`src/rtl/seven_seg_scan_driver.sv`:
```
// seven_seg_scan_driver: time-multiplexed N-digit common-anode 7-segment driver.
// Scans one digit per slot and decodes each nibble to hex segments.
// The display word is double-buffered so updates land only on frame boundaries.
// Optional macro SEVSEG_DP_EN adds a per-digit decimal-point input (dp_in).
module seven_seg_scan_driver #(
    parameter int NUM_DIGITS   = 8,
    parameter int REFRESH_DIV  = 100000,
    parameter int BLANK_CYCLES = 2
) (
    input  logic                    clk,
    input  logic                    rst,
    input  logic                    load,
    input  logic [4*NUM_DIGITS-1:0] digits_in,
    input  logic [NUM_DIGITS-1:0]   digit_en,
`ifdef SEVSEG_DP_EN
    input  logic [NUM_DIGITS-1:0]   dp_in,
`endif
    output logic [NUM_DIGITS-1:0]   an,
    output logic [6:0]              seg,
    output logic                    dp,
    output logic                    frame_start
);

    localparam int CNT_W = (REFRESH_DIV > 1) ? $clog2(REFRESH_DIV) : 1;
    localparam int IDX_W = (NUM_DIGITS > 1) ? $clog2(NUM_DIGITS) : 1;
    localparam logic [CNT_W-1:0] CNT_LAST  = CNT_W'(REFRESH_DIV - 1);
    localparam logic [CNT_W-1:0] CNT_BLANK = CNT_W'(BLANK_CYCLES);
    localparam logic [IDX_W-1:0] IDX_LAST  = IDX_W'(NUM_DIGITS - 1);

    // Reject configurations that cannot scan or would never light a digit.
    if (NUM_DIGITS < 2 || REFRESH_DIV <= BLANK_CYCLES) begin : g_param_check
        $error("seven_seg_scan_driver: need NUM_DIGITS>=2 and REFRESH_DIV>BLANK_CYCLES");
    end

    // Active-low hex decode, segment order {G,F,E,D,C,B,A}.
    function automatic logic [6:0] hex_to_seg(input logic [3:0] nib);
        case (nib)
            4'h0:    return 7'h40;
            4'h1:    return 7'h79;
            4'h2:    return 7'h24;
            4'h3:    return 7'h30;
            4'h4:    return 7'h19;
            4'h5:    return 7'h12;
            4'h6:    return 7'h02;
            4'h7:    return 7'h78;
            4'h8:    return 7'h00;
            4'h9:    return 7'h10;
            4'hA:    return 7'h08;
            4'hB:    return 7'h03;
            4'hC:    return 7'h46;
            4'hD:    return 7'h21;
            4'hE:    return 7'h06;
            default: return 7'h0E;
        endcase
    endfunction

    logic [CNT_W-1:0]        cnt;
    logic [IDX_W-1:0]        idx;
    logic [4*NUM_DIGITS-1:0] pend_digits, act_digits;
    logic [NUM_DIGITS-1:0]   pend_en, act_en;
    logic                    wrap_p0;
    logic                    lit_p0;
    logic [3:0]              nib_p0;
    logic [NUM_DIGITS-1:0]   an_p0;
    logic [6:0]              seg_p0;

    // Last cycle of the last slot: the frame boundary.
    assign wrap_p0 = (cnt == CNT_LAST) && (idx == IDX_LAST);

    // Slot counter and digit index; index advances when the slot counter wraps.
    always_ff @(posedge clk) begin
        if (rst) begin
            cnt <= '0;
            idx <= '0;
        end else if (cnt == CNT_LAST) begin
            cnt <= '0;
            idx <= (idx == IDX_LAST) ? '0 : idx + 1'b1;
        end else begin
            cnt <= cnt + 1'b1;
        end
    end

    // Pending buffer takes load; active buffer copies pending (old value) on the frame boundary.
    always_ff @(posedge clk) begin
        if (rst) begin
            pend_digits <= '0;
            pend_en     <= '0;
            act_digits  <= '0;
            act_en      <= '0;
        end else begin
            if (load) begin
                pend_digits <= digits_in;
                pend_en     <= digit_en;
            end
            if (wrap_p0) begin
                act_digits <= pend_digits;
                act_en     <= pend_en;
            end
        end
    end

    // Stage p0: decode current (idx, cnt, active) into pin values.
    always_comb begin
        nib_p0 = act_digits[4*idx +: 4];
        lit_p0 = (cnt >= CNT_BLANK) && act_en[idx];
        an_p0  = '1;
        if (lit_p0) begin
            an_p0[idx] = 1'b0;
        end
        seg_p0 = lit_p0 ? hex_to_seg(nib_p0) : 7'h7F;
    end

    // Stage p1: registered pins, one cycle behind the scan state.
    always_ff @(posedge clk) begin
        if (rst) begin
            an          <= '1;
            seg         <= 7'h7F;
            frame_start <= 1'b0;
        end else begin
            an          <= an_p0;
            seg         <= seg_p0;
            frame_start <= wrap_p0;
        end
    end

`ifdef SEVSEG_DP_EN
    logic [NUM_DIGITS-1:0] pend_dp, act_dp;
    logic                  dp_p0;

    // Decimal points ride the same double buffer as the digits.
    always_ff @(posedge clk) begin
        if (rst) begin
            pend_dp <= '0;
            act_dp  <= '0;
        end else begin
            if (load) begin
                pend_dp <= dp_in;
            end
            if (wrap_p0) begin
                act_dp <= pend_dp;
            end
        end
    end

    // Stage p0: decimal point is shown only while the anode is lit.
    always_comb begin
        dp_p0 = 1'b1;
        if (lit_p0) begin
            dp_p0 = ~act_dp[idx];
        end
    end

    // Stage p1: registered decimal-point pin.
    always_ff @(posedge clk) begin
        if (rst) begin
            dp <= 1'b1;
        end else begin
            dp <= dp_p0;
        end
    end
`else
    assign dp = 1'b1;
`endif

endmodule

```
`config.mk`:
```
export PLATFORM = asap7
export DESIGN_NAME = seven_seg_scan_driver
export DESIGN_NICKNAME = d
export VERILOG_FILES = /design/src/rtl/seven_seg_scan_driver.sv
export SDC_FILE = /design/constraint.sdc
export NUM_CORES = 1
export LEC_CHECK = 0
export BUFFER_PORTS_ARGS = -buffer_cell BUFx3_ASAP7_75t_R
export CAP_MARGIN = 20
export CORE_MARGIN = 1.2
export CORE_UTILIZATION = 59
export CORNER = BC
export DETAILED_ROUTE_END_ITERATION = 8
export GPL_TIMING_DRIVEN = 0
export PLACE_DENSITY = 0.82
export SKIP_CTS_REPAIR_TIMING = 1
export SYNTH_ARGS = -nofsm -noshare
export SYNTH_HDL_FRONTEND = slang
export SYNTH_SLANG_ARGS = --single-unit
```
`constraint.sdc`:
```
# times in ps, capacitances in fF
create_clock -name clk -period 350 [get_ports clk]
set_input_delay 52.5 -clock clk [delete_from_list [all_inputs] [get_ports clk]]
set_output_delay 52.5 -clock clk [all_outputs]
set_load 2 [all_outputs]
```
==> results.json <==
{
  "outcome": "finished, final reports clean",
  "fin_tns_setup_ps": 0,
  "cp_max_fo": 7,
  "numCtsBuffers": 17,
  "fin_util_pct": 71.8,
  "clk_transition_reported_paths_ps": 11,
  "place_inst": 679,
  "syn_area_um2": 72.3,
  "ioPinCount": 60,
  "reg2reg_slack_ps": 65,
  "drtAntennaViolNets": 0,
  "hold_path.class": "primary input to register",
  "layout_setup_ws_ps": 65.5,
  "root_buffer": "BUFx4",
  "critPathKind": "register to register",
  "htree_levels": 4,
  "whs_ps": 10.7,
  "slew_violations": 0,
  "place.gp.congestion": 0.549,
  "worstPathRequired_ps": 401,
  "worst_pin_slew_ps": 60.7,
  "synth-simple-area-share_pct": 23.5,
  "drive_gt1_share_pct": 42.4,
  "dpl_cell_area_um2": 79.7,
  "die_w_um": 13.5,
  "final.setup_skew_ps": 3.38,
  "fmax_mhz": 3510,
  "grt_pass1_wl_um": 1980,
  "core_um2": 119,
  "grt_max_degree": 17,
  "synth-compound-area-share_pct": 20.6,
  "end_kind": "register",
  "cts_tree": "done",
  "combPwrFrac_pct": 5.1,
  "grt_overflow_total": 0,
  "viasPerCell": 6.69,
  "hold_violations": 0,
  "layout.cells.non_filler": 712,
  "portBuffers": 58,
  "gr-usage-all-layers_pct": 8.30,
  "cellPowerDensity_nw_per_um2": 14300,
  "rsz0062_at_grt": "no",
  "synthArstFlopShare_pct": 0,
  "arrival_ps": 335,
  "p_seq_share_pct": 43.1,
  "maxCapViolCount": 0,
  "finalCritPeriodShare_pct": 81.3,
  "layout.nets": 662,
  "syn_inst": 541,
  "drt_iter0_markers": 127,
  "swShare_pct": 20.0,
  "setup_viol": 0,
  "final_cell_area_um2": 85.5,
  "first_global_vias": 4480,
  "cellLeakagePower_nw": 58.5,
  "fin_crit_ps": 285,
  "ys_seq_elements": 116,
  "avgSynthCellArea_um2": 0.134,
  "rows": 40,
  "yosys_warnings": 1,
  "routed_wl_um": 1180,
  "synthesis.nets": 584,
  "initial_core_util_pct": 60.8,
  "dieArea_um2": 181,
  "ys_seq_area_share_pct": 46.8,
  "synth_comb_area_leader": "simple AND/OR/NAND/NOR gates",
  "p_switching_mw": 0.244,
  "clockBufferDepth": 2,
  "synth_ff_type": "DFFHQNx1",
  "first_pass_iters": 4,
  "antenna_cells": 0,
  "crit_path_start_kind": "register",
  "p_clk_share_pct": 51.8,
  "cts.sinks": 116,
  "synthDistinctLibCells": 31,
  "max-vdd-ir-drop_mv": 8.71,
  "clkLatencyLatePin_ps": 61,
  "syn_to_final_growth_pct": 18.2,
  "dp_hpwl_um": 889,
  "dieHeight_um": 13.5,
  "wl_per_cell_um": 1.66,
  "dp_slack_ps": 65.3,
  "maxSlewHeadroom_pct": 81.0,
  "synth_xor_area_share_pct": 1.33,
  "internal-power_mw": 0.975,
  "total_power_mw": 1.22,
  "drc": 0,
  "synthAdderAreaFrac_pct": 0.182,
  "vias": 4760
}
-- power by group through the flow --
| stage | clock network, mW | logic [mW] | registers (mW) |
|---|---|---|---|
| after floorplan | 0 | 0.0435 | 0.538 |
| after global placement | 0 | 0.0614 | 0.539 |
| after detailed placement | 0 | 0.0623 | 0.540 |
| after CTS | 0.636 | 0.0625 | 0.526 |
| after global routing | 0.653 | 0.0659 | 0.526 |
| final | 0.631 | 0.0627 | 0.525 |
-- worst max-delay path: stages (launching register included) --
cell and delay, ps:
DFFHQNx1 48, OR5x1 34, BUFx3 18, OR5x1 44
OR4x2 39, OR3x2 30, OR2x6 21, XOR2x2 24
AND2x2 14
-- path summary, 6_finish.rpt --
path / cells after the start / startpoint / endpoint
worst min register to register: 1 / cnt[0] / cnt[0]
worst min-delay path: 2 / digits_in[12] / pend_digits[12]
worst max-delay path: 8 / cnt[1] / cnt[15]
worst max register to register: 8 / cnt[1] / cnt[15]
-- sequential cells by signal, indices dropped and copies added (netlist names) --
register     count
act_digits      32
act_en           8
an               8
cnt             17
frame_start      1
idx              3
pend_digits     32
pend_en          8
seg              7
-- synthesized netlist by cell type, types with 2 or more instances --
| cell type | count | area (um^2) |
|---|---|---|
| AND2x2 | 27 | 2.36 |
| AND3x1 | 18 | 1.57 |
| AND4x1 | 3 | 0.306 |
| AO21x1 | 21 | 1.84 |
| AO221x1 | 5 | 0.729 |
| AOI211x1 | 2 | 0.350 |
| BUFx2 | 36 | 2.62 |
| DFFHQNx1 | 116 | 33.8 |
| INVx1 | 63 | 2.76 |
| NAND2x1 | 98 | 8.57 |
| NOR2x1 | 6 | 0.525 |
| NOR3x1 | 2 | 0.321 |
| OA211x2 | 83 | 9.68 |
| OA21x2 | 3 | 0.306 |
| OA22x2 | 8 | 1.17 |
| OAI21x1 | 6 | 0.700 |
| OR2x2 | 6 | 0.525 |
| OR3x1 | 18 | 1.57 |
| OR3x4 | 2 | 0.262 |
| OR5x1 | 3 | 0.350 |
| XOR2x2 | 5 | 0.802 |
-- kinds of logic after synthesis --
group                      after synthesis
adders and majority gates                1
and+or+nand+nor                        188
xor gates and xnor gates                 6
other                                    1
AOI/OAI and AO/OA                      129
DFF                                    116
buffers and inverters                  100
-- routing by layer --
| metal | track usage, % | vias up | wire (um) |
|---|---|---|---|
| M1 | - | 1982 | - |
| M2 | 18.4 | 2508 | 478 |
| M3 | 15.8 | 233 | 557 |
| M4 | 3.48 | 37 | 105 |
| M5 | 3.15 | 0 | 39 |
| M6 | 0 | 0 | 0 |
| M7 | 0 | - | 0 |
-- cells in the final DEF (no fill, tap or decap), types with 5 or more instances in the layout --
cell type and count:
NAND2x1 98, BUFx4f 8, AO21x1 21, NOR2x1 6
AND2x2 27, AND3x1 18, INVx1 63, DFFHQNx1 116
AO221x1 5, OA211x2 83, OAI21x1 6, OR3x1 18
BUFx2 37, BUFx3 59, OR2x2 6, XOR2x2 5
OA22x2 8, BUFx10 16
-- final cells by class --
class                      count  area, um^2
clock buffer                  29        5.44
tap                           80        2.33
sequential                   116        33.8
clock inverter                 3       0.248
timing repair buffer          59        5.15
tie                            1      0.0437
buffer                        37        2.71
multi-input combinational    324        33.0
inverter                      63        2.76
fill                         594        33.5
(Power assumes the default switching activity.)
